This run uses the ASAP7 PDK with modified .lib files. The gates' delay, capacitance and power values were changed, so the results differ from those of the original ASAP7. The other PDK files (.lef, .gds, wire RC) are unchanged.

==> config.mk <==
export PLATFORM = asap7
export DESIGN_NAME = ble_at_cmd_streamer
export DESIGN_NICKNAME = d
export VERILOG_FILES = /design/src/rtl/ble_at_cmd_streamer.sv
export SDC_FILE = /design/constraint.sdc
export NUM_CORES = 1
export LEC_CHECK = 0
export BC_NLDM_LIB_FILES = /design/modified/asap7sc7p5t_AO_RVT_FF_nldm_211120.lib /design/modified/asap7sc7p5t_INVBUF_RVT_FF_nldm_220122.lib /design/modified/asap7sc7p5t_OA_RVT_FF_nldm_211120.lib /design/modified/asap7sc7p5t_SIMPLE_RVT_FF_nldm_211120.lib /design/modified/asap7sc7p5t_SEQ_RVT_FF_nldm_220123.lib
export BUFFER_PORTS_ARGS = -buffer_cell BUFx2_ASAP7_75t_R
export CAP_MARGIN = 20
export CORE_ASPECT_RATIO = 0.75
export CORE_MARGIN = 2
export CORE_UTILIZATION = 45
export CORNER = BC
export CTS_CLUSTER_DIAMETER = 30
export CTS_CLUSTER_SIZE = 12
export DETAILED_ROUTE_END_ITERATION = 10
export PLACE_DENSITY = 0.72
export SYNTH_ARGS = -nofsm -noshare
export SYNTH_HDL_FRONTEND = slang
export SYNTH_SLANG_ARGS = --single-unit
export TNS_END_PERCENT = 30
==> constraint.sdc <==
# times in ps, capacitances in fF
create_clock -name clk -period 480 [get_ports clk]
set_input_delay 72 -clock clk [delete_from_list [all_inputs] [get_ports clk]]
set_output_delay 72 -clock clk [all_outputs]
set_load 5 [all_outputs]
==> src/rtl/ble_at_cmd_streamer.sv <==
// BLE UART AT-command streamer: builds "AT+BLEUARTTX=<payload>\r" / "AT+BLEUARTRX\r"
// and emits it one byte at a time over a valid/ready byte interface.
module ble_at_cmd_streamer #(
    parameter int MAX_PAYLOAD = 16,
    parameter int LEN_W       = $clog2(MAX_PAYLOAD + 1)
) (
    input  logic                     clk,
    input  logic                     reset,
    input  logic                     start,
    input  logic [3:0]               cmd_sel,
    input  logic [8*MAX_PAYLOAD-1:0] payload,
    input  logic [LEN_W-1:0]         payload_len,
    output logic                     busy,
    output logic [7:0]               out_byte,
    output logic                     out_valid,
    input  logic                     out_ready,
    output logic                     out_last,
    output logic                     done,
    output logic                     err
);
    // Index must reach 12 (last TX prefix byte) and MAX_PAYLOAD-1.
    localparam int IDX_W = (LEN_W > 4) ? LEN_W : 4;

    typedef enum logic [2:0] {IDLE, PREFIX, PAYLOAD, TERM, FIN} state_t;

    state_t                   state_reg;
    logic                     is_rx_reg;
    logic [8*MAX_PAYLOAD-1:0] payload_reg;
    logic [IDX_W-1:0]         len_reg;
    logic [IDX_W-1:0]         idx_reg;

    logic [IDX_W-1:0] idx_inc;
    logic             req_ok;
    logic             xfer;
    logic             prefix_end;
    logic             payload_end;

    // Shared "AT+BLEUART" stem, then "TX=" or "RX" selected by the command.
    function automatic logic [7:0] prefix_byte(input logic rx, input logic [IDX_W-1:0] i);
        logic [7:0] b;
        case (int'(i))
            0:       b = 8'h41;
            1:       b = 8'h54;
            2:       b = 8'h2B;
            3:       b = 8'h42;
            4:       b = 8'h4C;
            5:       b = 8'h45;
            6:       b = 8'h55;
            7:       b = 8'h41;
            8:       b = 8'h52;
            9:       b = 8'h54;
            10:      b = rx ? 8'h52 : 8'h54;
            11:      b = 8'h58;
            12:      b = 8'h3D;
            default: b = 8'h00;
        endcase
        return b;
    endfunction

    always_comb begin
        idx_inc     = idx_reg + IDX_W'(1);
        req_ok      = (cmd_sel == 4'h2) ||
                      ((cmd_sel == 4'h1) && (payload_len <= LEN_W'(MAX_PAYLOAD)));
        xfer        = out_valid & out_ready;
        prefix_end  = (idx_reg == (is_rx_reg ? IDX_W'(11) : IDX_W'(12)));
        payload_end = (idx_inc == len_reg);
    end

    always_ff @(posedge clk or posedge reset) begin
        if (reset) begin
            state_reg   <= IDLE;
            is_rx_reg   <= 1'b0;
            payload_reg <= '0;
            len_reg     <= '0;
            idx_reg     <= '0;
            busy        <= 1'b0;
            out_byte    <= 8'h00;
            out_valid   <= 1'b0;
            out_last    <= 1'b0;
            done        <= 1'b0;
            err         <= 1'b0;
        end else begin
            done <= 1'b0;
            err  <= 1'b0;
            case (state_reg)
                IDLE: begin
                    if (start) begin
                        if (req_ok) begin
                            is_rx_reg   <= (cmd_sel == 4'h2);
                            payload_reg <= payload;
                            len_reg     <= IDX_W'(payload_len);
                            idx_reg     <= '0;
                            busy        <= 1'b1;
                            out_valid   <= 1'b1;
                            out_byte    <= 8'h41;
                            out_last    <= 1'b0;
                            state_reg   <= PREFIX;
                        end else begin
                            err <= 1'b1;
                        end
                    end
                end
                PREFIX: begin
                    if (xfer) begin
                        if (!prefix_end) begin
                            idx_reg  <= idx_inc;
                            out_byte <= prefix_byte(is_rx_reg, idx_inc);
                        end else if (!is_rx_reg && (len_reg != '0)) begin
                            idx_reg   <= '0;
                            out_byte  <= payload_reg[7:0];
                            state_reg <= PAYLOAD;
                        end else begin
                            out_byte  <= 8'h0D;
                            out_last  <= 1'b1;
                            state_reg <= TERM;
                        end
                    end
                end
                PAYLOAD: begin
                    if (xfer) begin
                        if (!payload_end) begin
                            idx_reg  <= idx_inc;
                            out_byte <= payload_reg[{idx_inc, 3'b000} +: 8];
                        end else begin
                            out_byte  <= 8'h0D;
                            out_last  <= 1'b1;
                            state_reg <= TERM;
                        end
                    end
                end
                TERM: begin
                    if (xfer) begin
                        out_valid <= 1'b0;
                        out_last  <= 1'b0;
                        out_byte  <= 8'h00;
                        busy      <= 1'b0;
                        done      <= 1'b1;
                        state_reg <= FIN;
                    end
                end
                FIN: begin
                    state_reg <= IDLE;
                end
                default: begin
                    state_reg <= IDLE;
                end
            endcase
        end
    end
endmodule

==> asap7_excerpts/config.mk <==
# From asap7/config.mk (excerpt)
# The design's config.mk overrides what is set with ?=.
export DONT_USE_CELLS          = *x1p*_ASAP7* *xp*_ASAP7*
export DONT_USE_CELLS          += SDF* ICG*
export MIN_ROUTING_LAYER       ?= M2
export MIN_CLK_ROUTING_LAYER   ?= M4
export MAX_ROUTING_LAYER       ?= M7
==> asap7_excerpts/tech.lef <==
# From asap7/lef/asap7_tech_1x_201209.lef (excerpt)
LAYER M1
  TYPE ROUTING ;
  DIRECTION VERTICAL ;
  PITCH 0.036 ;
  WIDTH 0.018 ;
END M1
LAYER M2
  TYPE ROUTING ;
  DIRECTION HORIZONTAL ;
  WIDTH 0.018 ;
  PITCH 0.045 0.036 ;
END M2
LAYER M3
  TYPE ROUTING ;
  DIRECTION VERTICAL ;
  PITCH 0.036 ;
  WIDTH 0.018 ;
END M3
LAYER M4
  TYPE ROUTING ;
  DIRECTION HORIZONTAL ;
  PITCH 0.048 ;
  WIDTH 0.024 ;
END M4
LAYER M5
  TYPE ROUTING ;
  DIRECTION VERTICAL ;
  PITCH 0.048 ;
  WIDTH 0.024 ;
END M5
LAYER M6
  TYPE ROUTING ;
  DIRECTION HORIZONTAL ;
  PITCH 0.064 ;
  WIDTH 0.032 ;
END M6
LAYER M7
  TYPE ROUTING ;
  DIRECTION VERTICAL ;
  PITCH 0.064 ;
  WIDTH 0.032 ;
  TYPE ROUTING ;
  DIRECTION VERTICAL ;
END M7
# From asap7/lef/asap7sc7p5t_28_R_1x_220121a.lef (excerpt)
SITE asap7sc7p5t
  CLASS CORE ;
  SIZE 0.054 BY 0.270 ;
END asap7sc7p5t
==> asap7_excerpts/setRC.tcl <==
# From asap7/setRC.tcl (excerpt)
# kohm/um and fF/um, for estimates until the routed wires are extracted.
set_layer_rc -layer M2 -resistance 4.62311E-02 -capacitance 1.84542E-01
set_layer_rc -layer M3 -resistance 3.63251E-02 -capacitance 1.53955E-01
set_layer_rc -layer M4 -resistance 2.03083E-02 -capacitance 1.89434E-01
set_layer_rc -layer M5 -resistance 1.93005E-02 -capacitance 1.71593E-01
set_layer_rc -layer M6 -resistance 1.18619E-02 -capacitance 1.76146E-01
set_layer_rc -layer M7 -resistance 1.25311E-02 -capacitance 1.47030E-01
set_wire_rc -signal -resistance 3.23151E-02 -capacitance 1.73323E-01
set_wire_rc -clock -resistance 5.13971E-02 -capacitance 1.44549E-01
==> asap7_excerpts/modified/cells.lib <==
/* modified .lib: these are not the original PDK's values */
/* An excerpt, not the whole library; the values are the modified ones that the flow read. Cells:
   for some kinds of gate, the type with the most total area after synthesis of run 1. Some cells of
   the worst setup path after layout of run 1 are included. Some of that path's arcs have their
   delay table, with only the index points near the path's slews and loads. Where several tables fit
   an arc's edges, the slowest sets its delay; tables that set no delay on this path are left out.
   Further tables are examples, with their first few index points only. All files have the units and
   conditions of the first. Other cells, attributes and tables are omitted. */
/* /design/modified/asap7sc7p5t_AO_RVT_FF_nldm_211120.lib (modified) */
library (asap7sc7p5t_AO_RVT_FF_nldm_211120) {
  delay_model : table_lookup;
  capacitive_load_unit (1,ff);
  leakage_power_unit : "1pW";
  time_unit : "1ps";
  voltage_unit : "1V";
  nom_voltage : 0.77;
  lu_table_template (delay_template_7x7_x1) {
    variable_1 : input_net_transition;
    variable_2 : total_output_net_capacitance;
  }
  cell (AO21x1_ASAP7_75t_R) {
    area : 0.08748;
    leakage_power () {
      value : 60.6912;
    }
    pin (Y) {
      direction : output;
      function : "(A1 * A2) + (B)";
      timing () {
        related_pin : "A1";
        timing_sense : positive_unate;
        timing_type : combinational;
        cell_rise (delay_template_7x7_x1) {
          index_1 ("5, 10");
          index_2 ("0.72, 1.44");
          values ( \
            "13.1669, 15.5959", \
            "14.1044, 16.5374" \
          );
        }
      }
    }
    pin (A1) {
      direction : input;
      capacitance : 0.861811;
    }
    pin (A2) {
      direction : input;
      capacitance : 0.8815;
    }
    pin (B) {
      direction : input;
      capacitance : 0.881904;
    }
  }
}
/* /design/modified/asap7sc7p5t_INVBUF_RVT_FF_nldm_220122.lib (modified) */
library (asap7sc7p5t_INVBUF_RVT_FF_nldm_211120) {
  lu_table_template (delay_template_7x7_x1) {
    variable_1 : input_net_transition;
    variable_2 : total_output_net_capacitance;
  }
  cell (BUFx2_ASAP7_75t_R) {
    area : 0.0729;
    leakage_power () {
      value : 66.1037;
    }
    pin (Y) {
      direction : output;
      function : "A";
    }
    pin (A) {
      direction : input;
      capacitance : 0.571272;
    }
  }
  cell (BUFx6f_ASAP7_75t_R) {
    area : 0.1458;
    pin (Y) {
      direction : output;
      function : "A";
      timing () {
        related_pin : "A";
        timing_sense : positive_unate;
        timing_type : combinational;
        cell_fall (delay_template_7x7_x1) {
          index_1 ("20, 40, 80");
          index_2 ("46.08, 92.16, 184.32");
          values ( \
            "31.0724, 47.2979, 79.6682", \
            "35.3159, 51.5389, 83.853", \
            "41.3366, 57.6021, 89.8953" \
          );
        }
      }
    }
    pin (A) {
      direction : input;
      capacitance : 1.31983;
    }
  }
  cell (INVx1_ASAP7_75t_R) {
    area : 0.04374;
    leakage_power () {
      value : 21.2005;
    }
    pin (Y) {
      direction : output;
      function : "!A";
      timing () {
        related_pin : "A";
        timing_sense : negative_unate;
        timing_type : combinational;
        cell_rise (delay_template_7x7_x1) {
          index_1 ("5, 10");
          index_2 ("0.72, 1.44, 2.88");
          values ( \
            "6.8984, 9.52142, 14.6577", \
            "8.86151, 11.755, 16.8682" \
          );
        }
      }
    }
    pin (A) {
      direction : input;
      capacitance : 0.69739;
    }
  }
}
/* /design/modified/asap7sc7p5t_OA_RVT_FF_nldm_211120.lib (modified) */
library (asap7sc7p5t_OA_RVT_FF_nldm_211120) {
  lu_table_template (delay_template_7x7_x1) {
    variable_1 : input_net_transition;
    variable_2 : total_output_net_capacitance;
  }
  power_lut_template (power_template_7x7_x1) {
    variable_1 : input_transition_time;
    variable_2 : total_output_net_capacitance;
  }
  cell (OA211x2_ASAP7_75t_R) {
    area : 0.11664;
    pin (Y) {
      direction : output;
      function : "(A1 * B * C) + (A2 * B * C)";
      timing () {
        related_pin : "B";
        timing_sense : positive_unate;
        timing_type : combinational;
        when : "(A1 * !A2 * C)";
        cell_rise (delay_template_7x7_x1) {
          index_1 ("5, 10, 20, 40, 80, 160");
          index_2 ("1.44, 2.88, 5.76");
          values ( \
            "19.7854, 22.6304, 27.3593", \
            "20.7947, 23.6387, 28.3697", \
            "22.9084, 25.753, 30.48", \
            "26.2157, 29.0845, 33.8739", \
            "30.8614, 33.8259, 38.671", \
            "35.9962, 39.1753, 44.1809" \
          );
        }
      }
    }
    pin (A1) {
      direction : input;
      capacitance : 0.714339;
    }
    pin (A2) {
      direction : input;
      capacitance : 0.752953;
    }
    pin (B) {
      direction : input;
      capacitance : 0.576862;
    }
    pin (C) {
      direction : input;
      capacitance : 0.590385;
    }
  }
  cell (OA21x2_ASAP7_75t_R) {
    area : 0.10206;
    leakage_power () {
      value : 81.6912;
    }
    pin (Y) {
      direction : output;
      function : "(A1 * B) + (A2 * B)";
      internal_power () {
        related_pin : "B";
        when : "(!A1 * A2)";
        rise_power (power_template_7x7_x1) {
          index_1 ("5, 10");
          index_2 ("1.44, 2.88");
          values ( \
            "0.185724, 0.194319", \
            "0.180677, 0.188702" \
          );
        }
      }
    }
    pin (A1) {
      direction : input;
      capacitance : 0.816231;
    }
    pin (A2) {
      direction : input;
      capacitance : 0.856007;
    }
    pin (B) {
      direction : input;
      capacitance : 0.839944;
    }
  }
}
/* /design/modified/asap7sc7p5t_SIMPLE_RVT_FF_nldm_211120.lib (modified) */
library (asap7sc7p5t_SIMPLE_RVT_FF_nldm_250407) {
  lu_table_template (delay_template_7x7) {
    variable_1 : input_net_transition;
    variable_2 : total_output_net_capacitance;
  }
  power_lut_template (power_template_7x7) {
    variable_1 : input_transition_time;
    variable_2 : total_output_net_capacitance;
  }
  cell (AND3x1_ASAP7_75t_R) {
    area : 0.08748;
    cell_leakage_power : 49.0065;
    leakage_power () {
      value : 49.0065;
    }
    pin (Y) {
      direction : output;
      function : "(A * B * C)";
      timing () {
        related_pin : "A";
        timing_sense : positive_unate;
        timing_type : combinational;
        cell_rise (delay_template_7x7) {
          index_1 ("5, 10, 20");
          index_2 ("0.72, 1.44");
          values ( \
            "17.7982, 20.6908", \
            "19.2171, 22.0937", \
            "22.0297, 24.9214" \
          );
        }
      }
    }
    pin (A) {
      direction : input;
      capacitance : 0.79052;
    }
    pin (B) {
      direction : input;
      capacitance : 0.741061;
    }
    pin (C) {
      direction : input;
      capacitance : 0.780955;
    }
  }
  cell (NAND2x1_ASAP7_75t_R) {
    area : 0.08748;
    cell_leakage_power : 43.0835;
    leakage_power () {
      value : 43.0835;
    }
    pin (Y) {
      direction : output;
      function : "(!A) + (!B)";
      timing () {
        related_pin : "A";
        timing_sense : negative_unate;
        timing_type : combinational;
        cell_rise (delay_template_7x7) {
          index_1 ("80, 160, 320");
          index_2 ("0.72, 1.44, 2.88");
          values ( \
            "31.4517, 37.0674, 46.7834", \
            "44.3763, 51.8293, 64.6207", \
            "65.5107, 75.0725, 91.2788" \
          );
        }
      }
      internal_power () {
        related_pin : "B";
        rise_power (power_template_7x7) {
          index_1 ("5, 10");
          index_2 ("0.72, 1.44");
          values ( \
            "0.225323, 0.246351", \
            "0.205508, 0.223752" \
          );
        }
      }
    }
    pin (A) {
      direction : input;
      capacitance : 1.21925;
    }
    pin (B) {
      direction : input;
      capacitance : 1.22102;
    }
  }
  cell (NOR2x1_ASAP7_75t_R) {
    area : 0.08748;
    cell_leakage_power : 27.5237;
    leakage_power () {
      value : 27.5237;
    }
    pin (Y) {
      direction : output;
      function : "(!A * !B)";
      timing () {
        related_pin : "A";
        timing_sense : negative_unate;
        timing_type : combinational;
        cell_rise (delay_template_7x7) {
          index_1 ("5, 10");
          index_2 ("0.72, 1.44");
          values ( \
            "8.9924, 11.496", \
            "10.6076, 13.1912" \
          );
        }
      }
    }
    pin (A) {
      direction : input;
      capacitance : 1.07855;
    }
    pin (B) {
      direction : input;
      capacitance : 1.09315;
    }
  }
  cell (OR2x2_ASAP7_75t_R) {
    area : 0.08748;
    cell_leakage_power : 90.7792;
    leakage_power () {
      value : 90.7792;
    }
    pin (Y) {
      direction : output;
      function : "(A) + (B)";
    }
    pin (A) {
      direction : input;
      capacitance : 0.545413;
    }
    pin (B) {
      direction : input;
      capacitance : 0.54344;
    }
  }
  cell (OR3x1_ASAP7_75t_R) {
    area : 0.08748;
    pin (Y) {
      direction : output;
      function : "(A) + (B) + (C)";
      timing () {
        related_pin : "B";
        timing_sense : positive_unate;
        timing_type : combinational;
        cell_rise (delay_template_7x7) {
          index_1 ("10, 20, 40");
          index_2 ("0.72, 1.44");
          values ( \
            "11.3386, 13.3174", \
            "13.3824, 15.3985", \
            "16.0031, 18.0134" \
          );
        }
      }
    }
    pin (A) {
      direction : input;
      capacitance : 0.62101;
    }
    pin (B) {
      direction : input;
      capacitance : 0.582528;
    }
    pin (C) {
      direction : input;
      capacitance : 0.613955;
    }
  }
  cell (TIEHIx1_ASAP7_75t_R) {
    area : 0.04374;
    cell_leakage_power : 0.648635;
    leakage_power () {
      value : 0.648635;
    }
    pin (H) {
      direction : output;
      function : "1";
    }
  }
  cell (XNOR2x2_ASAP7_75t_R) {
    area : 0.16038;
    cell_leakage_power : 118.861;
    leakage_power () {
      value : 118.861;
    }
    pin (Y) {
      direction : output;
      function : "(A * B) + (!A * !B)";
      timing () {
        related_pin : "A";
        timing_sense : non_unate;
        timing_type : combinational;
        cell_rise (delay_template_7x7) {
          index_1 ("5, 10, 20");
          index_2 ("1.44, 2.88");
          values ( \
            "22.6015, 25.0729", \
            "23.8609, 26.3382", \
            "26.0651, 28.5393" \
          );
        }
      }
    }
    pin (A) {
      direction : input;
      capacitance : 1.24458;
    }
    pin (B) {
      direction : input;
      capacitance : 1.16649;
    }
  }
}
/* /design/modified/asap7sc7p5t_SEQ_RVT_FF_nldm_220123.lib (modified) */
library (asap7sc7p5t_SEQ_RVT_FF_nldm_220123) {
  lu_table_template (delay_template_7x7) {
    variable_1 : input_net_transition;
    variable_2 : total_output_net_capacitance;
  }
  power_lut_template (passive_power_template_7x1) {
    variable_1 : input_transition_time;
  }
  cell (DFFASRHQNx1_ASAP7_75t_R) {
    area : 0.37908;
    leakage_power () {
      value : 163.977;
    }
    pin (QN) {
      direction : output;
      function : "IQN";
      timing () {
        related_pin : "CLK";
        timing_sense : non_unate;
        timing_type : rising_edge;
        cell_fall (delay_template_7x7) {
          index_1 ("10, 20");
          index_2 ("2.88, 5.76, 11.52");
          values ( \
            "54.0898, 64.8759, 82.2753", \
            "57.231, 68.0176, 85.414" \
          );
        }
      }
    }
    pin (CLK) {
      direction : input;
      capacitance : 0.548436;
      internal_power () {
        when : "(!D * !RESETN * !SETN * !QN)";
        rise_power (passive_power_template_7x1) {
          index_1 ("5, 10, 20");
          values ( \
            "0.28767, 0.283508, 0.279476" \
          );
        }
      }
    }
    pin (D) {
      direction : input;
      capacitance : 0.679538;
    }
    pin (RESETN) {
      direction : input;
      capacitance : 0.875171;
    }
    pin (SETN) {
      direction : input;
      capacitance : 1.26926;
    }
    ff (IQN,IQNN) {
      clear : "!SETN";
      clocked_on : "CLK";
      next_state : "!D";
      preset : "!RESETN";
    }
  }
}
The following results are with the modified .lib, not the original.
# --- Use of the excerpt's cells after synthesis of run 1 ---
synth_cells_by_type:
  columns: ["cell", "n", "area_um2"]
  rows:
  - ["DFFASRHQNx1", 154, 58.378]
  - ["OA21x2", 146, 14.901]
  - ["NAND2x1", 138, 12.072]
  - ["OA211x2", 75, 8.748]
  - ["OR2x2", 72, 6.299]
  - ["BUFx2", 71, 5.176]
  - ["INVx1", 89, 3.893]
  - ["OR3x1", 41, 3.587]
  - ["AND3x1", 25, 2.187]
  - ["AO21x1", 23, 2.012]
  - ["XNOR2x2", 7, 1.123]
  - ["NOR2x1", 12, 1.050]
  - ["BUFx6f", 2, 0.292]
  - ["TIEHIx1", 1, 0.044]
  - ["other types (25)", 76, 9.200]
  - ["total", 932, 128.960]

# --- Slew, load and delay along the final worst setup path of run 1 ---
# Extracted parasitics: loads include the wires, and delays are computed at the effective capacitance, not at the whole load.
layout_path_start:
  kind: "register to register"
  launch_clk_at_ps: 56.3
layout_arcs:
  columns: ["cell", "arc", "edge_in_out", "input_wire_delay_ps", "input_transition_ps", "fanout", "load_cap_fF", "cell_delay_ps"]
  rows:
  - ["DFFASRHQNx1", "CLK -> QN", "rise -> fall", 0.0, 13.2, 9, 11.32, 81.9]
  - ["BUFx6f", "A -> Y", "fall -> fall", 1.3, 77.8, 82, 92.45, 32.5]
  - ["NAND2x1", "A -> Y", "fall -> rise", 82.2, 258.0, 1, 1.27, 63.9]
  - ["OA211x2", "B -> Y", "rise -> rise", 0.3, 64.5, 1, 0.64, 27.4]
  - ["OR3x1", "B -> Y", "rise -> rise", 0.0, 12.8, 1, 1.11, 12.9]
  - ["AO21x1", "A1 -> Y", "rise -> rise", 0.1, 9.4, 1, 1.14, 15.3]
  - ["OA211x2", "B -> Y", "rise -> rise", 0.2, 11.0, 1, 0.90, 19.9]
  - ["OA33x2", "B2 -> Y", "rise -> rise", 0.1, 9.1, 1, 0.76, 18.4]
layout_capture:
  t_arrival_ps: 413.0
  required_time_ps: 519.9
  slack_ps: 106.9

The following results are with the modified .lib, not the original.
==> metrics.yaml, run 1 <==
timing:
  fmax_mhz: 2680
  final-setup-viol-count: 0
  slew_violations: 0
  hold_violations: 0
  final.setup.tns_ps: 0
  rsz0062_at_grt: "no"
  relSlewSlack_pct: 16.6
  fin_crit_sh_pct: 77.7
  whs_ps: 25.8
  finClkSkew_ps: 4.37
  period_minus_slack_ps: 373
  worst_pin_slew_ps: 267
finish:
  final_layout_size_suffix_gt1_share_pct: 43.6
  area_delta_synth_final_pct: 16.7
  largest_register_ffs: 128
  diodes: 0
  nets: 1336
drt:
  vias: 9718
  drtPass1Iterations: 4
  drt_iter0_drc: 298
  ant_nets: 0
  drc: 0
  wl_per_cell_um: 2.48
  routed_via_density: 7.40
  drt-total-wl_um: 3260
worst_setup_path:
  path_common_cell: "OA211x2"
  r2r_setup_slack_ps: 107
  end_kind: "flip-flop"
  cp_slowest_cell: "DFFASRHQNx1"
  cp_data_arrival_time_ps: 413
  worst_setup_path_start_kind: "flip-flop"
  path_class: "reg -> reg"
  path_max_fanout: 82
  crit_required_ps: 520
  cpPeakStageDelay_ps: 82
  path_cells: "BUFx6f -> NAND2x1 -> OA211x2 -> OR3x1 -> AO21x1 -> OA211x2 -> OA33x2"
yosys:
  netlist-cell-type-count: 39
  syn-cell-area_um2: 129
  ys_seq_area_share_pct: 45.3
  ys.warnings.count: 1
  synth_cells: 932
  ys_seq_elements: 154
  syn_area_per_cell_um2: 0.138
place:
  dp_hpwl_um: 2380
  gp_congestion: 0.587
  portBuffers: 153
clock_network:
  root_buffer: "BUFx4"
  clockBufferDepth: 2
  clock-sinks: 154
  holdBufCountCts: 0
  tritoncts: "done"
  h-tree-depth: 4
  cts_buffers: 17
  post_cts_resized: 0
  clk_latency_ps: 56
  path_clk_slew_ps: 14
  post-cts-setup-buffer-count: 0
hold_path:
  hold_path.class: "in -> reg"
global_route:
  grt_pass1_wl_um: 4910
  grtUsageTotal_pct: 8.86
  grt_pass1_vias: 8375
  grt.overflow.total: 0
  grt_max_degree: 83
power_and_ir_drop:
  ir_drop_mv: 4.56
  p_per_area_mw_per_mm2: 17200
  leakagePower_uw: 0.0608
die:
  core_um2: 279
  io_pins: 154
  fp.dieW_um: 23.5
  rows: 53
  die_height_um: 18.7
  dieArea_um2: 439
  start_util_pct: 46.2
flow_run:
  cap_violations: 0
run_status:
  status: "complete, no violations"
## logic make-up after synthesis
| kind of cell | after synthesis | share of synthesized area (%) |
|---|---|---|
| simple gates | 320 | 22.2 |
| compound gates | 280 | 23.7 |
| buf+inv | 168 | 7.68 |
| flops | 154 | 45.3 |
| xor+xnor | 9 | 1.12 |
| other cells | 1 | 0.0339 |
## final timing paths
kind / endpoint / depth (start not counted) / startpoint
setup / recovery: out_byte[0]$_DFFE_PP0P_ / 7 / idx_reg[1]$_DFFE_PP0P_
hold / removal: payload_reg[11]$_DFFE_PP0P_ / 2 / payload[11]
setup reg to reg: out_byte[0]$_DFFE_PP0P_ / 7 / idx_reg[1]$_DFFE_PP0P_
hold reg to reg: out_valid$_DFFE_PP0P_ / 1 / out_valid$_DFFE_PP0P_
max in group asynchronous: payload_reg[0]$_DFFE_PP0P_ / 3 / reset
min in group asynchronous: payload_reg[60]$_DFFE_PP0P_ / 2 / reset
## metal layers
layer	routed length, um	vias to the layer above	global-route usage (%)
M2	1280	5388	22.3
M4	456	106	3.86
M1	-	3509	-
M6	0	0	0
M5	160	0	2.86
M7	0	-	0
M3	1370	715	14.9
## stage by stage
step / cell area, um2 / instances / total power, uW / setup WS (ps) / utilization, %
after global placement: 146 / 1282 / 2170 / 149 / 52.2
after detailed placement: 146 / 1282 / 2170 / 149 / 52.2
after global routing: 150 / 1314 / 2670 / 132 / 53.9
final: 150 / 1314 / 2590 / 107 / 53.9
after floorplan: 136 / 1085 / 2010 / 202 / -
after CTS: 150 / 1314 / 2580 / 147 / 53.9
## layout by cell type, fill, tap and decap left out, types with 16 or more instances in the layout
cell type	Yosys	routed
BUFx10	0	16
OA211x2	75	75
DFFASRHQNx1	154	154
OA21x2	146	146
AND3x1	25	25
OR3x1	41	41
TIEHIx1	1	154
OR2x2	72	72
AO21x1	23	23
INVx1	89	87
NAND2x1	138	138
BUFx2	71	154
## cell type report
cell class / instances / area (um2)
flip-flops and latches: 154 / 58.4
fillers: 1556 / 128
multi-input cells: 609 / 60.6
well taps: 106 / 3.09
repair buffers: 167 / 12.7
tie cells: 154 / 6.74
clock inverters: 13 / 1.17
clock buffers: 19 / 3.56
inverters: 92 / 4.17
## synth_stat cells
cell         number  area [um2]
AND2x2           12        1.05
AND3x1           25        2.19
AND4x1            5       0.510
AND4x2            1       0.117
AND5x1            2       0.233
AO21x1           23        2.01
AO221x1           4       0.583
AO222x2           1       0.175
AO22x1            1       0.131
AO31x2            1       0.233
AO32x1            6       0.700
AOI211x1          5       0.875
AOI21x1           7       0.816
BUFx2            71        5.18
BUFx3             1      0.0875
BUFx4f            2       0.233
BUFx6f            2       0.292
DFFASRHQNx1     154        58.4
INVx1            89        3.89
INVx2             1      0.0583
INVx3             1      0.0729
INVx4             1      0.0875
NAND2x1         138        12.1
NAND2x2           1       0.146
NAND3x1           1       0.160
NOR2x1           12        1.05
NOR2x2            1       0.146
NOR3x1            2       0.321
OA211x2          75        8.75
OA21x2          146        14.9
OA33x2            4       0.583
OAI21x1           6       0.700
OAI22x1           1       0.146
OR2x2            72        6.30
OR3x1            41        3.59
OR4x1             7       0.714
TIEHIx1           1      0.0437
XNOR2x2           7        1.12
XOR2x2            2       0.321
## critical path, delay by kind of cell (launching register included)
kind | cells | cell delay (ps)
compound gates | 4 | 81
buf+inv | 1 | 33
simple gates | 2 | 77
flops | 1 | 82
## power breakdown
part	internal [uW]	total [uW]	switching [uW]
Sequential	694	864	170
Combinational	638	1310	674
Clock	190	410	221
Total	1520	2590	1060
No activity file was read; power rests on OpenSTA's default activity.
==> run 2, diff against run 1 <==
==> constraint.sdc (replaced) <==
# times in ps, capacitances in fF
create_clock -name clk -period 325 [get_ports clk]
set_input_delay 48.75 -clock clk [delete_from_list [all_inputs] [get_ports clk]]
set_output_delay 48.75 -clock clk [all_outputs]
set_load 5 [all_outputs]
The following results are with the modified .lib, not the original.
==> run 2 against run 1 <==
Critical endpoint is now out_byte[6]$_DFFE_PP0P_. Maximum frequency rose by 10%. The run now ends with setup timing unresolved. Worst setup slack worse by 120 ps. Critical path depth is the same. Power rose by 49%.
==> metrics.yaml, run 2 (synthesis results as in run 1) <==
run_status:
  status: "finished, violations left"
  violations: "setup timing"
worst_setup_path:
  path_class: "reg -> reg"
  r2r_setup_slack_ps: -14  # -121 ps
  path_max_fanout: 70  # -15%
  rr_worst_depth: 7  # unchanged
  end_kind: "flip-flop"
  crit_required_ps: 365  # -155 ps
  worst_setup_path_start_kind: "flip-flop"
  cp_data_arrival_time_ps: 379  # -34 ps
  rr_endpoint: "out_byte[6]$_DFFE_PP0P_"
  cp-endpoint: "out_byte[6]$_DFFE_PP0P_"
  r2r-start: "idx_reg[1]$_DFFE_PP0P_"
  cp-startpoint: "idx_reg[1]$_DFFE_PP0P_"
power_and_ir_drop:
  power.internal_uw: 2260  # +49%
  p_per_area_mw_per_mm2: 24700  # +44%
  leakagePower_uw: 0.0638  # +4.9%
  power_frac_clock_pct: 16.5  # +0.6 points
  switching_share_pct: 41.5  # +0.35 points
  p_seq_share_pct: 32.6  # -0.8 points
  finalPower_uw: 3870  # +49%
  ir_drop_mv: 6.98  # +53%
  p_sw_uw: 1600  # +51%
  p_comb_share_pct: 50.9  # +0.2 points
clock_network:
  clockBufferDepth: 2  # unchanged
  tritoncts: "done"
  h-tree-depth: 4  # unchanged
  clock-sinks: 154  # unchanged
  cts_buffers: 17  # unchanged
  post-cts-setup-buffer-count: 0  # unchanged
  clk_latency_ps: 58  # +2 ps
  path_clk_slew_ps: 14  # about the same
  root_buffer: "BUFx4"
place:
  placed_cell_area_um2: 147  # +1.0%
  dp_hpwl_um: 2450  # +2.7%
  portBuffers: 153  # unchanged
  gp_congestion: 0.576  # -1.9%
drt:
  drc: 0  # unchanged
  ant_nets: 0  # unchanged
  wl_per_cell_um: 2.38  # -4.1%
  drt_iter0_drc: 347  # +16%
  drtPass1Iterations: 4  # unchanged
  vias: 9828  # +1.1%
  drt-total-wl_um: 3260  # -0.18%
  routed_via_density: 7.18  # -2.9%
timing:
  finClkSkew_ps: 5.43  # +1.06 ps
  fin_crit_sh_pct: 104  # +27 points
  period_minus_slack_ps: 339  # -33.9 ps
  final.setup.tns_ps: -46.6  # -46.6 ps
  worst_pin_slew_ps: 213  # -53.8 ps
  hold_violations: 0  # unchanged
  final-setup-viol-count: 5  # +5
  fmax_mhz: 2950  # +10%
  slew_violations: 0  # unchanged
  relSlewSlack_pct: 33.4  # +17 points
  worst_slack_ps: -14.2  # -121 ps
  rsz0062_at_grt: "no"
die:
  start_util_pct: 46.2  # unchanged
  rows: 53  # unchanged
  core_um2: 279  # unchanged
  die_height_um: 18.7  # unchanged
  dieArea_um2: 439  # unchanged
  io_pins: 154  # unchanged
  fp.dieW_um: 23.5  # unchanged
global_route:
  grt_pass1_wl_um: 4840  # -1.4%
  grtUsageTotal_pct: 8.75  # -0.11 points
  grt_max_degree: 71  # -14%
  grt.overflow.total: 0  # unchanged
  grt_pass1_vias: 8371  # -0.048%
finish:
  final_layout_size_suffix_gt1_share_pct: 46.0  # +2.4 points
  mostFrequentLayoutCells: "BUFx2 (191), DFFASRHQNx1 (154), TIEHIx1 (154)"
  diodes: 0  # unchanged
  area_delta_synth_final_pct: 21.3
  design_area_um2: 156  # +4.0%
  nets: 1390  # +4.0%
  largest_register_ffs: 128  # unchanged
  final_common_cell: "BUFx2"
hold_path:
  hold_path.class: "in -> reg"
  holdPathStages: 2  # unchanged
flow_run:
  cap_violations: 0  # unchanged
==> run 2: cell types whose count changed in the layout (fill, tap and decap cells not counted), sizes merged <==
cell	previous run	this run
BUF	186	238
CKINVDC	0	7
INV	105	100
==> run 2: repair_timing <==
action | CTS | global route
gates resized for setup | 0 | 0
hold endpoints to repair | 9 | 29
hold buffers | 9 | 29
==> run 2: stage by stage <==
| stage | instances | hold slack (ps) | worst slack [ps] | utilization [%] |
|---|---|---|---|---|
| after floorplan | 1085 | 42.6 | 68.4 | - |
| after global placement | 1298 | 43.9 | 25.7 | 52.8 |
| after detailed placement | 1298 | 44.8 | 21.2 | 52.8 |
| after CTS | 1339 | 0.0221 | 16.4 | 55.3 |
| after global routing | 1368 | -1.42 | 5.50 | 56.1 |
| final | 1368 | 2.33 | -14.2 | 56.1 |
==> run 2: routing by layer <==
layer | part of all wire (%) | wire [um] | vias up | global-route usage, %
M7 | 0 | 0 | - | 0
M6 | 0 | 0 | 0 | 0
M5 | 4.1 | 133 | 2 | 2.80
M4 | 14 | 469 | 109 | 4.44
M3 | 44 | 1430 | 714 | 15.2
M2 | 38 | 1220 | 5386 | 20.9
M1 | - | - | 3617 | -
==> run 2: worst min-delay path by stage <==
stage,from,to,slack [ps]
finish,payload[127],payload_reg[127]$_DFFE_PP0P_,2
global route,payload[2],payload_reg[2]$_DFFE_PP0P_,-1
CTS,payload[99],payload_reg[99]$_DFFE_PP0P_,0.02
detailed placement,out_valid$_DFFE_PP0P_,out_valid$_DFFE_PP0P_,45
global placement,out_valid$_DFFE_PP0P_,out_valid$_DFFE_PP0P_,44
floorplan,out_valid$_DFFE_PP0P_,out_valid$_DFFE_PP0P_,43
==> run 2: final cells by class <==
| type | count | area (um2) |
|---|---|---|
| timing repair buffer | 221 | 17.0 |
| tie | 154 | 6.74 |
| fill | 1451 | 123 |
| multi-input combinational | 609 | 60.6 |
| clock inverter | 15 | 3.06 |
| inverter | 92 | 4.17 |
| sequential | 154 | 58.4 |
| clock buffer | 17 | 3.37 |
| tap | 106 | 3.09 |
==> run 2: critical path: stages (launching register included) <==
cell and delay, ps:
DFFASRHQNx1 75, BUFx6f 28, NAND2x1 49, OA211x2 26, OR3x1 15, AND3x1 22, OA211x2 21, OA33x2 19
==> run 2: power by group through the flow <==
| stage | Sequential, uW | Clock (uW) | Combinational [uW] |
|---|---|---|---|
| floorplan | 1220 | 0 | 1750 |
| global placement | 1270 | 0 | 1930 |
| detailed placement | 1270 | 0 | 1940 |
| CTS | 1260 | 642 | 1950 |
| global route | 1280 | 664 | 2050 |
| finish | 1260 | 639 | 1970 |
==> run 3, diff against run 2 <==
--- a/config.mk
+++ b/config.mk
@@ -5,17 +5,20 @@
 export SDC_FILE = /design/constraint.sdc
 export NUM_CORES = 1
 export LEC_CHECK = 0
+export ABC_AREA = 1
 export BC_NLDM_LIB_FILES = /design/modified/asap7sc7p5t_AO_RVT_FF_nldm_211120.lib /design/modified/asap7sc7p5t_INVBUF_RVT_FF_nldm_220122.lib /design/modified/asap7sc7p5t_OA_RVT_FF_nldm_211120.lib /design/modified/asap7sc7p5t_SIMPLE_RVT_FF_nldm_211120.lib /design/modified/asap7sc7p5t_SEQ_RVT_FF_nldm_220123.lib
 export BUFFER_PORTS_ARGS = -buffer_cell BUFx2_ASAP7_75t_R
 export CAP_MARGIN = 20
+export CELL_PAD_IN_SITES_DETAIL_PLACEMENT = 1
+export CELL_PAD_IN_SITES_GLOBAL_PLACEMENT = 2
 export CORE_ASPECT_RATIO = 0.75
 export CORE_MARGIN = 2
-export CORE_UTILIZATION = 45
+export CORE_UTILIZATION = 34
 export CORNER = BC
 export CTS_CLUSTER_DIAMETER = 30
 export CTS_CLUSTER_SIZE = 12
 export DETAILED_ROUTE_END_ITERATION = 10
-export PLACE_DENSITY = 0.72
+export PLACE_DENSITY = 0.8
 export SYNTH_ARGS = -nofsm -noshare
 export SYNTH_HDL_FRONTEND = slang
 export SYNTH_SLANG_ARGS = --single-unit
The following results are with the modified .lib, not the original.
==> run 3 against run 2 <==
The run now ends clean. Worst setup slack gained 43 ps. Clock-buffer cell count grew 1. Non-clock buffer count grew 7. Via count shrank 4.9%. Synthesized cell count is the same. Clock skew grew 6.8 ps. Wire length grew 4.4%. Die area grew 23%. First-iteration DRC count shrank 48%. Maximum frequency grew 14%.
==> metrics.yaml, run 3 <==
run_status:
  status: "complete, no violations"
global_route:
  grt.overflow.total: 0  # unchanged
  grt_pass1_vias: 8551  # +2.2%
  grtUsageTotal_pct: 7.59  # -1.2 points
  grt_max_degree: 55  # -23%
  grt_pass1_wl_um: 5070  # +4.6%
worst_setup_path:
  r2r-start: "state_reg[1]$_DFFE_PP0P_"
  rr_endpoint: "payload_reg[59]$_DFFE_PP0P_"
  rr_worst_depth: 7  # unchanged
  end_kind: "flip-flop"
  cp_data_arrival_time_ps: 330  # -49 ps
  path_max_fanout: 37  # -47%
  r2r_setup_slack_ps: 28  # +43 ps
  worst_setup_path_start_kind: "flip-flop"
  path_class: "reg -> reg"
  crit_required_ps: 359  # -6 ps
timing:
  finClkSkew_ps: 12.3  # +6.84 ps
  rsz0062_at_grt: "no"
  slew_violations: 0  # unchanged
  period_minus_slack_ps: 297  # -42.6 ps
  final.setup.tns_ps: 0  # +46.6 ps
  relSlewSlack_pct: 38.5  # +5.1 points
  final-setup-viol-count: 0  # -5
  fin_crit_sh_pct: 91.3  # -13 points
  worst_pin_slew_ps: 197  # -16.3 ps
  hold_violations: 0  # unchanged
  fmax_mhz: 3370  # +14%
clock_network:
  root_buffer: "BUFx8"
  path_clk_slew_ps: 12  # -3 ps
  cts_buffers: 17  # unchanged
  h-tree-depth: 4  # unchanged
  post-cts-setup-buffer-count: 0  # unchanged
  post_cts_resized: 0  # unchanged
  tritoncts: "done"
  clockBufferDepth: 2  # unchanged
  clock-sinks: 154  # unchanged
  clk_latency_ps: 60  # +2 ps
drt:
  wl_m2_um: 1400  # +14%
  drtPass1Iterations: 4  # unchanged
  ant_nets: 0  # unchanged
  wl_per_cell_um: 2.41  # +1.2%
  wl_m3_um: 1550  # +8.0%
  routed_via_density: 6.62  # -7.9%
  drt-total-wl_um: 3400  # +4.4%
  vias: 9346  # -4.9%
  drt_iter0_drc: 180  # -48%
  drc: 0  # unchanged
  m4_wirelength_um: 295  # -37%
place:
  gp_congestion: 0.576  # -0.14%
  portBuffers: 153  # unchanged
  dp_hpwl_um: 2630  # +7.7%
yosys:
  netlist-cell-type-count: 32  # -18%
  ys.warnings.count: 1  # unchanged
  ys_seq_area_share_pct: 46.5  # +1.3 points
  async_flop_share_pct: 100  # unchanged
  synth_top_area_share_pct: 46.5  # +1.3 points
  yosysMostFrequentCell: "NOR2x1"
  synth.largest_area_cell: "DFFASRHQNx1"
  ys_top_cells_by_area: "DFFASRHQNx1 (47%), NOR2x1 (12%), AO21x1 (10%)"
  syn-cell-area_um2: 125  # -2.7%
  ys_seq_elements: 154  # unchanged
  syn_area_per_cell_um2: 0.135  # -2.7%
  synth_cells: 932  # unchanged
  synthTopCellsByCount: "NOR2x1 (167), INVx1 (160), DFFASRHQNx1 (154), AO21x1 (146), BUFx2 (48)"
  synthFlopType: "DFFASRHQNx1"
die:
  dieArea_um2: 540  # +23%
  core_um2: 364  # +30%
  start_util_pct: 34.5  # -12 points
  io_pins: 154  # unchanged
  rows: 61  # +15%
  fp.dieW_um: 26.2  # +11%
  die_height_um: 20.6  # +11%
finish:
  mostFrequentLayoutCells: "BUFx2 (193), NOR2x1 (166), INVx1 (159)"
  final_common_cell: "BUFx2"
  register_area_um2: 58.4  # unchanged
  fillers: 2327  # +60%
  nets: 1418  # +2.0%
  area_delta_synth_final_pct: 25.5
  diodes: 0  # unchanged
  multiInputGateArea_um2: 55.1  # -9.2%
  final_layout_size_suffix_gt1_share_pct: 25.5  # -21 points
  largest_register_ffs: 128  # unchanged
power_and_ir_drop:
  p_comb_share_pct: 50.2  # -0.7 points
  finalPower_uw: 4440  # +15%
  p_sw_uw: 1980  # +23%
  ir_drop_mv: 9.83  # +41%
  p_seq_share_pct: 30.9  # -1.7 points
  switching_share_pct: 44.5  # +3.0 points
  power_frac_clock_pct: 18.9  # +2.4 points
  power.internal_uw: 2460  # +8.9%
  leakagePower_uw: 0.0565  # -12%
  p_per_area_mw_per_mm2: 28200  # +14%
hold_path:
  hold_path_end: "payload_reg[68]$_DFFE_PP0P_"
  min_from: "payload[68]"
  hold_path.class: "in -> reg"
  holdPathStages: 2  # unchanged
flow_run:
  cap_violations: 0  # unchanged
-- run 3: changes by cell type after synthesis, moves of 39 or more --
| cell | previous run | this run |
|---|---|---|
| AO22x1 | 1 | 40 |
| NAND2x1 | 138 | 17 |
| OA211x2 | 75 | 1 |
| AO21x1 | 23 | 146 |
| NOR2x1 | 12 | 167 |
| OA21x2 | 146 | 29 |
| OR2x2 | 72 | 5 |
| INVx1 | 89 | 160 |
-- run 3: how the worst max path moves through the flow --
stage / end / start / slack [ps] / cells past startpoint
6_report: payload_reg[59]$_DFFE_PP0P_ / state_reg[1]$_DFFE_PP0P_ / 28 / 7
5_1_grt: out_byte[7]$_DFFE_PP0P_ / idx_reg[3]$_DFFE_PP0P_ / 19 / 7
4_1_cts: out_byte[7]$_DFFE_PP0P_ / idx_reg[3]$_DFFE_PP0P_ / 35 / 7
3_5_place_dp: out_byte[7]$_DFFE_PP0P_ / idx_reg[3]$_DFFE_PP0P_ / 39 / 7
3_3_place_gp: out_byte[7]$_DFFE_PP0P_ / idx_reg[3]$_DFFE_PP0P_ / 43 / 7
2_1_floorplan: idx_reg[0]$_DFFE_PP0P_ / idx_reg[3]$_DFFE_PP0P_ / 51 / 9
-- run 3: through the flow --
step                      instance area, um2  util (%)  hold WS (ps)  instances  setup slack (ps)
final                                    157      43.3         0.867       1412              28.4
after global routing                     157      43.3        -0.199       1412              19.0
after CTS                                154      42.5          1.24       1372              35.3
after detailed placement                 146      40.2          46.5       1340              38.8
after global placement                   146      40.2          46.6       1340              43.3
after floorplan                          132         -          44.8       1085              50.8
-- run 3: logic make-up (layout without fill, tap and decap cells) --
kind of cell	Yosys count	count (layout)	share of synthesized area, %
AO/OA/AOI/OAI	307	307	25.9
XOR/XNOR	8	8	1.03
buffers and inverters	225	430	9.55
flip-flops	154	154	46.5
other	1	154	0.0349
AND/OR/NAND/NOR	237	237	16.9
-- run 3: layer usage --
| metal | vias to the layer above | part of all wire [%] | global-route usage, % |
|---|---|---|---|
| M7 | - | 0 | 0 |
| M6 | 0 | 0.088 | 0 |
| M5 | 3 | 4.6 | 2.87 |
| M4 | 117 | 8.7 | 3.06 |
| M3 | 446 | 45 | 13.6 |
| M2 | 5241 | 41 | 18.1 |
| M1 | 3539 | - | - |
-- run 3: final cells by class --
cell class / instances / share of cell area [%]
clock buffers: 18 / 3.45
clock inverters: 14 / 1.89
inverters: 170 / 4.86
multi-input cells: 552 / 35.0
flip-flops and latches: 154 / 37.1
well taps: 122 / 2.26
tie cells: 154 / 4.28
repair buffers: 228 / 11.2
-- run 3: critical path, cell delays in order (launching register included) --
cell and delay (ps):
DFFASRHQNx1 62, AND3x1 35, NAND2x1 33, NOR2x2 24
BUFx6f 19, BUFx6f 23, NOR2x1 21, AO21x1 16
-- run 3: what timing repair did --
item	4_1_cts	5_1_grt
setup endpoints to repair	0	0
hold endpoints to repair	0	40
hold buffers	0	40
-- run 3: power groups by stage --
stage                     combinational [uW]  sequential [uW]  clock, uW
after floorplan                         1940             1360          0
after global placement                  2220             1380          0
after detailed placement                2230             1390          0
after CTS                               2230             1380        845
after global routing                    2340             1400        873
final                                   2230             1370        838
